### config.mk
export PLATFORM = ihp-sg13g2
export DESIGN_NAME = vga_tile_timing
export DESIGN_NICKNAME = d
export VERILOG_FILES = /design/src/rtl/vga_timing_pkg.sv /design/src/rtl/wrap_counter.sv /design/src/rtl/vga_tile_timing.sv
export SDC_FILE = /design/constraint.sdc
export NUM_CORES = 1
export LEC_CHECK = 0
export BUFFER_PORTS_ARGS = -buffer_cell sg13g2_buf_2
export CAP_MARGIN = 10
export CORE_MARGIN = 25
export CORE_UTILIZATION = 52
export CTS_BUF_LIST = sg13g2_buf_8
export DETAILED_ROUTE_END_ITERATION = 8
export PLACE_DENSITY = 0.79
export SYNTH_ARGS = -nofsm -noshare
export SYNTH_HDL_FRONTEND = slang
export SYNTH_SLANG_ARGS = --single-unit
### constraint.sdc
create_clock -name clk -period 1.6 [get_ports clk]
set_input_delay 0.32 -clock clk [delete_from_list [all_inputs] [get_ports clk]]
set_output_delay 0.32 -clock clk [all_outputs]
set_load 0.02 [all_outputs]
### src/rtl/vga_timing_pkg.sv
// Shared VGA timing constants, output bundle type and tile-index helper.
// Defaults describe 640x480 at 60 Hz; tiles use a 6-bit index with 63 as off-screen.
package vga_timing_pkg;

  localparam int unsigned HActive = 640;
  localparam int unsigned HFp     = 16;
  localparam int unsigned HSync   = 96;
  localparam int unsigned HBp     = 48;
  localparam int unsigned VActive = 480;
  localparam int unsigned VFp     = 10;
  localparam int unsigned VSync   = 2;
  localparam int unsigned VBp     = 33;
  localparam int unsigned HTotal  = HActive + HFp + HSync + HBp;
  localparam int unsigned VTotal  = VActive + VFp + VSync + VBp;

  localparam int unsigned CntW  = 10;
  localparam int unsigned TileW = 6;
  localparam logic [TileW-1:0] TileOff = 6'd63;

  typedef struct packed {
    logic             hsync;
    logic             vsync;
    logic             active;
    logic [CntW-1:0]  pixel_x;
    logic [CntW-1:0]  pixel_y;
    logic [TileW-1:0] counter_x;
    logic [TileW-1:0] counter_y;
    logic             line_start;
    logic             frame_start;
  } vga_out_t;

  localparam vga_out_t OutRst = '{
    hsync: 1'b1, vsync: 1'b1, active: 1'b0,
    pixel_x: '0, pixel_y: '0,
    counter_x: TileOff, counter_y: TileOff,
    line_start: 1'b0, frame_start: 1'b0
  };

  // Off-screen positions map to the sentinel so no drawer ever matches them.
  function automatic logic [TileW-1:0] tile_idx(input logic [CntW-1:0] pos,
                                                input int unsigned  shift,
                                                input int unsigned  limit);
    logic [CntW-1:0] sh;
    sh = pos >> shift;
    return (pos < CntW'(limit)) ? sh[TileW-1:0] : TileOff;
  endfunction

endpackage

### src/rtl/wrap_counter.sv
// Modulo-N up counter advancing on en_i; wrap_o flags the enabled step from N-1 back to 0.
module wrap_counter #(
  parameter int unsigned Modulus = 800,
  parameter int unsigned Width   = 10
) (
  input  logic             clk,
  input  logic             rst,
  input  logic             en_i,
  output logic [Width-1:0] count_o,
  output logic             wrap_o
);

  logic [Width-1:0] count_q, count_d;

  assign wrap_o  = en_i && (count_q == Width'(Modulus - 1));
  assign count_o = count_q;

  always_comb begin
    count_d = count_q;
    if (en_i) begin
      count_d = wrap_o ? '0 : count_q + Width'(1);
    end
  end

  always_ff @(posedge clk or posedge rst) begin
    if (rst) begin
      count_q <= '0;
    end else begin
      count_q <= count_d;
    end
  end

endmodule

### src/rtl/vga_tile_timing.sv
// VGA raster timing with pixel-clock prescaler and tile coordinates for a block drawer.
// All outputs are registered on the prescaler tick so they stay aligned with pix_en.
module vga_tile_timing
  import vga_timing_pkg::*;
#(
  parameter int unsigned H_ACTIVE   = HActive,
  parameter int unsigned H_FP       = HFp,
  parameter int unsigned H_SYNC     = HSync,
  parameter int unsigned H_BP       = HBp,
  parameter int unsigned V_ACTIVE   = VActive,
  parameter int unsigned V_FP       = VFp,
  parameter int unsigned V_SYNC     = VSync,
  parameter int unsigned V_BP       = VBp,
  parameter int unsigned CLK_DIV    = 2,
  parameter int unsigned TILE_SHIFT = 4
) (
  input  logic             clk,
  input  logic             rst,
  output logic             pix_en,
  output logic             hsync,
  output logic             vsync,
  output logic             active,
  output logic [CntW-1:0]  pixel_x,
  output logic [CntW-1:0]  pixel_y,
  output logic [TileW-1:0] counter_x,
  output logic [TileW-1:0] counter_y,
  output logic             line_start,
  output logic             frame_start
);

  localparam int unsigned H_TOTAL = H_ACTIVE + H_FP + H_SYNC + H_BP;
  localparam int unsigned V_TOTAL = V_ACTIVE + V_FP + V_SYNC + V_BP;
  localparam int unsigned HSyncLo = H_ACTIVE + H_FP;
  localparam int unsigned HSyncHi = HSyncLo + H_SYNC;
  localparam int unsigned VSyncLo = V_ACTIVE + V_FP;
  localparam int unsigned VSyncHi = VSyncLo + V_SYNC;
  localparam int unsigned PresW   = (CLK_DIV > 1) ? $clog2(CLK_DIV) : 1;
  localparam logic [PresW-1:0] PresMax = PresW'(CLK_DIV - 1);

  logic [PresW-1:0] presc_q, presc_d;
  logic             pix_en_q, pix_en_d;
  logic             tick;
  logic [CntW-1:0]  h_cnt, v_cnt;
  logic             h_wrap, v_wrap;
  logic             unused_v_wrap;
  vga_out_t         out_q, out_d;

  assign tick     = (presc_q == PresMax);
  assign presc_d  = tick ? '0 : presc_q + PresW'(1);
  assign pix_en_d = tick;
  assign unused_v_wrap = v_wrap;

  // The counters hold the pixel about to be shown; the tick edge both registers
  // that pixel onto the outputs and steps the counters to the next one.
  wrap_counter #(
    .Modulus(H_TOTAL),
    .Width  (CntW)
  ) u_h_cnt (
    .clk    (clk),
    .rst    (rst),
    .en_i   (tick),
    .count_o(h_cnt),
    .wrap_o (h_wrap)
  );

  wrap_counter #(
    .Modulus(V_TOTAL),
    .Width  (CntW)
  ) u_v_cnt (
    .clk    (clk),
    .rst    (rst),
    .en_i   (h_wrap),
    .count_o(v_cnt),
    .wrap_o (v_wrap)
  );

  always_comb begin
    out_d = out_q;
    out_d.line_start  = 1'b0;
    out_d.frame_start = 1'b0;
    if (tick) begin
      out_d.hsync       = !((h_cnt >= CntW'(HSyncLo)) && (h_cnt < CntW'(HSyncHi)));
      out_d.vsync       = !((v_cnt >= CntW'(VSyncLo)) && (v_cnt < CntW'(VSyncHi)));
      out_d.active      = (h_cnt < CntW'(H_ACTIVE)) && (v_cnt < CntW'(V_ACTIVE));
      out_d.pixel_x     = h_cnt;
      out_d.pixel_y     = v_cnt;
      out_d.counter_x   = tile_idx(h_cnt, TILE_SHIFT, H_ACTIVE);
      out_d.counter_y   = tile_idx(v_cnt, TILE_SHIFT, V_ACTIVE);
      out_d.line_start  = (h_cnt == '0);
      out_d.frame_start = (h_cnt == '0) && (v_cnt == '0);
    end
  end

  always_ff @(posedge clk or posedge rst) begin
    if (rst) begin
      presc_q  <= '0;
      pix_en_q <= 1'b0;
      out_q    <= OutRst;
    end else begin
      presc_q  <= presc_d;
      pix_en_q <= pix_en_d;
      out_q    <= out_d;
    end
  end

  assign pix_en      = pix_en_q;
  assign hsync       = out_q.hsync;
  assign vsync       = out_q.vsync;
  assign active      = out_q.active;
  assign pixel_x     = out_q.pixel_x;
  assign pixel_y     = out_q.pixel_y;
  assign counter_x   = out_q.counter_x;
  assign counter_y   = out_q.counter_y;
  assign line_start  = out_q.line_start;
  assign frame_start = out_q.frame_start;

endmodule
==> run summary, run 1 <==
Flop pwr share - 61.4%
Post-layout min period - 1.27 ns
DP Worst Slack - 0.368 ns
FMAX - 787 MHz
Pleak - 227 nW
Share of post-route cells with drive strength above 1 - 20.6%
CP Max Fanout - 5
Cell variety after synth - 27
DR iter-0 viols - 141
IO Port Bufs - 39
Post-synth top area share - 62.1%
Die area - 0.0209 sq mm
DR WL/cell - 27.7 um
# Taps - 0
Peak supply drop - 3840 uV
Final std cells w/o fill - 296
Endpoints failing setup - 0
# rows - 24
Hold WC Path Type - flip-flop to flip-flop
Mapped Nets - 227
Sw Share - 13.6%
Final period utilization - 79.4%
Max-fanout violation count - 1
Ant. Diodes - 0
Register bit total from synthesis - 59
Nets - 295
CTS buffer count - 17
Worst skew pair latency - 0.22 ns
Main flop type after synthesis - dfrbpq_1
Req. time, crit path - 1.66 ns
Final worst setup slack - 0.330 ns
GRT overflow - 0
Via count - 1,815
Clock Tree Root - buf_8
Num ports - 40
Outcome - finished, violations left
Final Slew Violations - 0
Area of the mapped netlist - 0.00466 sq mm
Final wirelength - 8190 um
CTS Buffer Depth - 2
Final Power - 3.15 mW
DRT antenna net count - 0
Post-CTS Setup Repair Bufs - 0
Pint - 2.72 mW
TritonCTS clock tree - built
Clk sinks - 59
Crit end category - flip-flop
Worst EP arrival - 1.33 ns
Dpl hpwl - 6150 um
Synth area leaders - dfrbpq_1 (62%), mux2_1 (7.8%), xnor2_1 (3.4%)
Clock Skews - 0.00209 ns
Avg Cell Area, Syn - 20.7 sq um
First drt pass iteration count - 4
Post_cts resized - 0
Combinational fraction of design power - 0.9%
RSZ-0062 raised after global routing - no
Critical path class - flip-flop to flip-flop
First-pass GRT wire length - 13,100 um
DR vias/cell - 6.13
Gpl congestion - 0.489
GRT Util Overall - 5.67%
Core Util, Final - 64.6%
Die Wd - 145 um
Initial Util - 54.5%
Die height - 145 um
Failing checks - fanout limit
Fill count - 406
Syn. warnings - 1
Post-Syn Instances - 225
Largest net degree at the start of global routing - 17
P_sw - 429 uW
Hold_buf cts - 0
Vias in the first global route - 1,975
Crit path launch type - flip-flop
Sum of negative setup slack - 0 ns
Final Hold Fails - 0
Area of the core - 0.00853 sq mm
Antenna violations before repair - 0
Synth area leader - dfrbpq_1
Placed insts - 274
Worst-margin pin slew - 0.313 ns
H-tree Lvls - 4
Register area share after synthesis - 62.1%
# DRC - 0
Clock transition at the registers of the reported paths - 0.03 ns
PwrDens - 571 mW/mm^2
Max-Cap Viols - 0
Clk pwr share - 37.7%
Area grow syn2layout - 18.4%
Max-slew headroom - 87.5%
==> per-layer routing <==
| metal | global-route usage, % | share of wire [%] | wire, um | vias up |
|---|---|---|---|---|
| Metal5 | 0 | 0 | 0 | - |
| Metal4 | 0.107 | 1.5 | 121 | 0 |
| Metal3 | 9.13 | 45 | 3710 | 20 |
| Metal2 | 14.0 | 53 | 4360 | 828 |
| Metal1 | - | - | - | 967 |
==> registers in the layout, summed over array words and instances, names as in the netlist <==
register	count
active	1
counter_x	6
counter_y	6
frame_start	1
hsync	1
line_start	1
pix_en	1
pix_en_d	1
pixel_x	10
pixel_y	10
u_h_cnt.count_o	10
u_v_cnt.count_o	10
vsync	1
==> path summary, 6_finish.rpt <==
check                                         from  cells after the start  slack, ns                 end
worst max-delay path            u_h_cnt.count_o[2]                      4       0.33  u_v_cnt.count_o[9]
min in group asynchronous                      rst                      2       0.48        counter_y[0]
worst min-delay path                  counter_x[3]                      2       0.29        counter_x[3]
worst min register to register        counter_x[3]                      2       0.29        counter_x[3]
worst max register to register  u_h_cnt.count_o[2]                      4       0.33  u_v_cnt.count_o[9]
max in group asynchronous                      rst                      3       0.81        counter_y[2]
==> cell usage after synthesis (all sizes together) (2+ instances only) <==
cell type and n:
dfrbpq 59, inv 22, mux2 20, nor3 15, a21o 11, buf 11, xnor2 11, nand2 10
nand3 9, nand4 8, o21ai 8, nor2 7, nor4 7, a21oi 6, and2 5, and4 3
xor2 3, a22oi 2, nand2b 2, or2 2
==> placed cells by master, fill, tap and decap left out, types with 5 or more instances in the layout <==
cell type   n
dfrbpq_1   59
buf_2      42
inv_1      27
mux2_1     20
buf_8      18
buf_1      17
nor3_1     15
xnor2_1    11
a21o_1     11
nand2_1    10
nand3_1     9
nand4_1     8
o21ai_1     8
nor2_1      7
a21oi_1     6
nor4_1      6
and2_1      5
==> cell families after synthesis <==
kind of cell | count (synthesis) | share of synthesized area (%)
AO/OA/AOI/OAI | 27 | 6.19
AND/OR/NAND/NOR | 72 | 14.9
multiplexers | 20 | 7.79
XOR/XNOR | 14 | 4.36
buffers and inverters | 33 | 4.68
flip-flops | 59 | 62.1
==> critical path, stage by stage (launching register included) <==
cell	delay, ns
dfrbpq_1	0.23
nand4_1	0.32
nor3_1	0.27
a21oi_1	0.12
nor4_1	0.17
==> final cells by class <==
cell class | instances | area, sq um | area share, %
Clock buffer | 17 | 401 | 7.27
Clock inverter | 5 | 27.2 | 0.494
Inverter | 22 | 120 | 2.17
Multi-Input combinational cell | 133 | 1550 | 28.1
Sequential cell | 59 | 2890 | 52.4
Timing Repair Buffer | 60 | 528 | 9.58
==> power by group through the flow <==
stage	Sequential, mW	Combinational [mW]	Clock [mW]
2_1_floorplan	1.95	0.0136	0
3_3_place_gp	1.95	0.0274	0
3_5_place_dp	1.95	0.0282	0
4_1_cts	1.93	0.0285	1.21
5_1_grt	1.93	0.0310	1.29
6_report	1.93	0.0277	1.19
==> metrics by stage <==
| stage | cell area [sq um] | hold slack [ns] |
|---|---|---|
| 2_1_floorplan | 4660 | 0.212 |
| 3_3_place_gp | 5090 | 0.281 |
| 3_5_place_dp | 5090 | 0.285 |
| 4_1_cts | 5510 | 0.293 |
| 5_1_grt | 5510 | 0.303 |
| 6_report | 5510 | 0.290 |
Note: power is estimated with default switching activity, not from simulation.
==> inputs of run 2 (changes only) <==
--- a/config.mk
+++ b/config.mk
@@ -8,10 +8,10 @@
 export BUFFER_PORTS_ARGS = -buffer_cell sg13g2_buf_2
 export CAP_MARGIN = 10
 export CORE_MARGIN = 25
-export CORE_UTILIZATION = 52
+export CORE_UTILIZATION = 57
 export CTS_BUF_LIST = sg13g2_buf_8
 export DETAILED_ROUTE_END_ITERATION = 8
-export PLACE_DENSITY = 0.79
+export PLACE_DENSITY = 0.82
 export SYNTH_ARGS = -nofsm -noshare
 export SYNTH_HDL_FRONTEND = slang
 export SYNTH_SLANG_ARGS = --single-unit
==> constraint.sdc (replaced) <==
create_clock -name clk -period 1.28 [get_ports clk]
set_input_delay 0.256 -clock clk [delete_from_list [all_inputs] [get_ports clk]]
set_output_delay 0.256 -clock clk [all_outputs]
set_load 0.02 [all_outputs]
==> run summary, run 2 (synthesis gave the netlist of run 1 again) <==
Outcome - finished, violations left
Failing checks - fanout limit
Die Wd - 140 um (-2.9%)
DR vias/cell - 6.15 (+0.33%)
H-tree Lvls - 4 (unchanged)
Hold WC Path Type - flip-flop to flip-flop
CTS Buffer Depth - 2 (unchanged)
CP Max Fanout - 6 (+1)
Final Hold Fails - 0 (unchanged)
FF-to-FF Start - u_h_cnt.count_o[2]
Worst-margin pin slew - 0.275 ns (-0.0377 ns)
Crit end category - flip-flop
Dpl hpwl - 6330 um (+2.9%)
Ant. Diodes - 0 (unchanged)
Crit path launch type - flip-flop
RSZ-0062 raised after global routing - no
Leading cell type in the layout, fill and taps excluded - dfrbpq_1
Clock transition at the registers of the reported paths - 0.03 ns (about the same)
Fill count - 365 (-10%)
Sum of negative setup slack - 0 ns (unchanged)
Crit path max-delay family - simple AND/OR/NAND/NOR gates
Core Util, Final - 71.8% (+7.2 points)
Die area - 0.0197 sq mm (-5.8%)
Clock Tree Root - buf_8
Gpl congestion - 0.499 (+2.0%)
PwrDens - 702 mW/mm^2 (+23%)
Clk sinks - 59 (unchanged)
Critical path class - flip-flop to flip-flop
Area of the core - 0.00780 sq mm (-8.6%)
GRT Util Overall - 6.12% (+0.45 points)
DRT antenna net count - 0 (unchanged)
Antenna violations before repair - 0 (unchanged)
# Taps - 0 (unchanged)
Peak supply drop - 4350 uV (+13%)
CTS buffer count - 17 (unchanged)
Vias in the first global route - 1,998 (+1.2%)
Placed insts - 287 (+4.7%)
Max-fanout violation count - 1 (unchanged)
First drt pass iteration count - 4 (unchanged)
Via count - 1,901 (+4.7%)
Largest net degree at the start of global routing - 17 (unchanged)
R2R cell count - 5 (+1)
Most used cell, CP - nand4_1
Crit path largest cell delay - 0.22 ns (-0.10 ns)
R2R Setup Slk - 0.12 ns (-0.21 ns)
Hold path start - counter_x[3]
R2r endpoint - u_v_cnt.count_o[7]
Final instance area - 0.00560 sq mm (+1.6%)
CP bufs+invs - 1 (+1)
Commonest non-fill, non-tap cells in the layout - dfrbpq_1 (59), buf_2 (40), buf_1 (32)
First-pass GRT wire length - 13,100 um (-0.55%)
IO Port Bufs - 39 (unchanged)
Worst setup path start - u_h_cnt.count_o[2]
Clock Skews - 0.00290 ns (+0.000802 ns)
Die height - 140 um (-2.9%)
Pleak - 173 nW (-24%)
Post-CTS Setup Repair Bufs - 0 (unchanged)
Hold Crit Depth - 2 (unchanged)
Post-layout min period - 1.16 ns (-0.111 ns)
FMAX - 863 MHz (+9.6%)
Nets - 308 (+4.4%)
Worst skew pair latency - 0.22 ns (about the same)
Share of post-route cells with drive strength above 1 - 19.7% (-0.87 points)
TritonCTS clock tree - built
GRT overflow - 0 (unchanged)
Max-Cap Viols - 0 (unchanged)
Slowest cell on crit path - dfrbpq_1
Final wirelength - 8120 um (-0.87%)
WHS Endpoint - counter_x[3]
DR WL/cell - 26.3 um (-5.0%)
Req. time, crit path - 1.38 ns (-0.28 ns)
Initial Util - 59.7% (+5.1 points)
# rows - 23 (-4.2%)
Num ports - 40 (unchanged)
Worst EP arrival - 1.26 ns (-0.07 ns)
Placed Area - 0.00517 sq mm (+1.6%)
Worst-path cell chain - nand4_1 -> buf_1 -> nor2_1 -> nand4_1 -> xnor2_1
# DRC - 0 (unchanged)
Max-slew headroom - 89.0% (+1.5 points)
Area grow syn2layout - 20.4%
Final Slew Violations - 0 (unchanged)
DR iter-0 viols - 116 (-18%)
Final Power - 3.93 mW (+25%)
Endpoints failing setup - 0 (unchanged)
Final std cells w/o fill - 309 (+4.4%)
Final period utilization - 90.5% (+11 points)
==> run 2: changes by cell type in the layout (fill, tap and decap cells not counted), sizes merged <==
cell | previous run | this run
buf | 77 | 90
==> run 2: repair_timing <==
item                       CTS  global route
setup endpoints to repair    0             1
hold buffers                 0             0
gates resized for setup      0             1
==> run 2: layer usage <==
metal,up-vias,wire (um),GRT usage [%]
Metal1,992,-,-
Metal2,871,4280,15.1
Metal3,38,3700,9.98
Metal4,0,146,0
Metal5,-,0,0
==> run 2: worst max-delay path by stage <==
stage	endpoint	slack, ns	depth (start not counted)
floorplan	u_v_cnt.count_o[3]	0.16	5
global placement	u_v_cnt.count_o[7]	0.17	4
detailed placement	u_v_cnt.count_o[7]	0.13	4
CTS	u_v_cnt.count_o[7]	0.12	4
global route	u_v_cnt.count_o[7]	0.05	5
finish	u_v_cnt.count_o[7]	0.12	5
==> run 2: layout make-up <==
type / instances / area [sq um] / share of cell area (%)
Clock inverter: 5 / 27.2 / 0.486
Clock buffer: 17 / 401 / 7.15
Sequential cell: 59 / 2890 / 51.6
Inverter: 22 / 122 / 2.17
Timing Repair Buffer: 73 / 610 / 10.9
Multi-Input combinational cell: 133 / 1550 / 27.7
==> run 2: stage by stage <==
stage	hold slack, ns	setup WS (ns)
global route	0.308	0.0465
floorplan	0.212	0.163
detailed placement	0.288	0.134
finish	0.292	0.121
CTS	0.297	0.124
global placement	0.283	0.171
==> run 2: worst reg2reg max path: stages (launching register included) <==
cell,delay [ns]
dfrbpq_1,0.22
nand4_1,0.14
buf_1,0.16
nor2_1,0.21
nand4_1,0.18
xnor2_1,0.12
==> run 2: where the power goes <==
part | switching (mW) | internal [mW]
Clock | 0.512 | 0.974
Sequential | 0 | 2.42
Combinational | 0.0253 | 0.00787
Total | 0.538 | 3.40
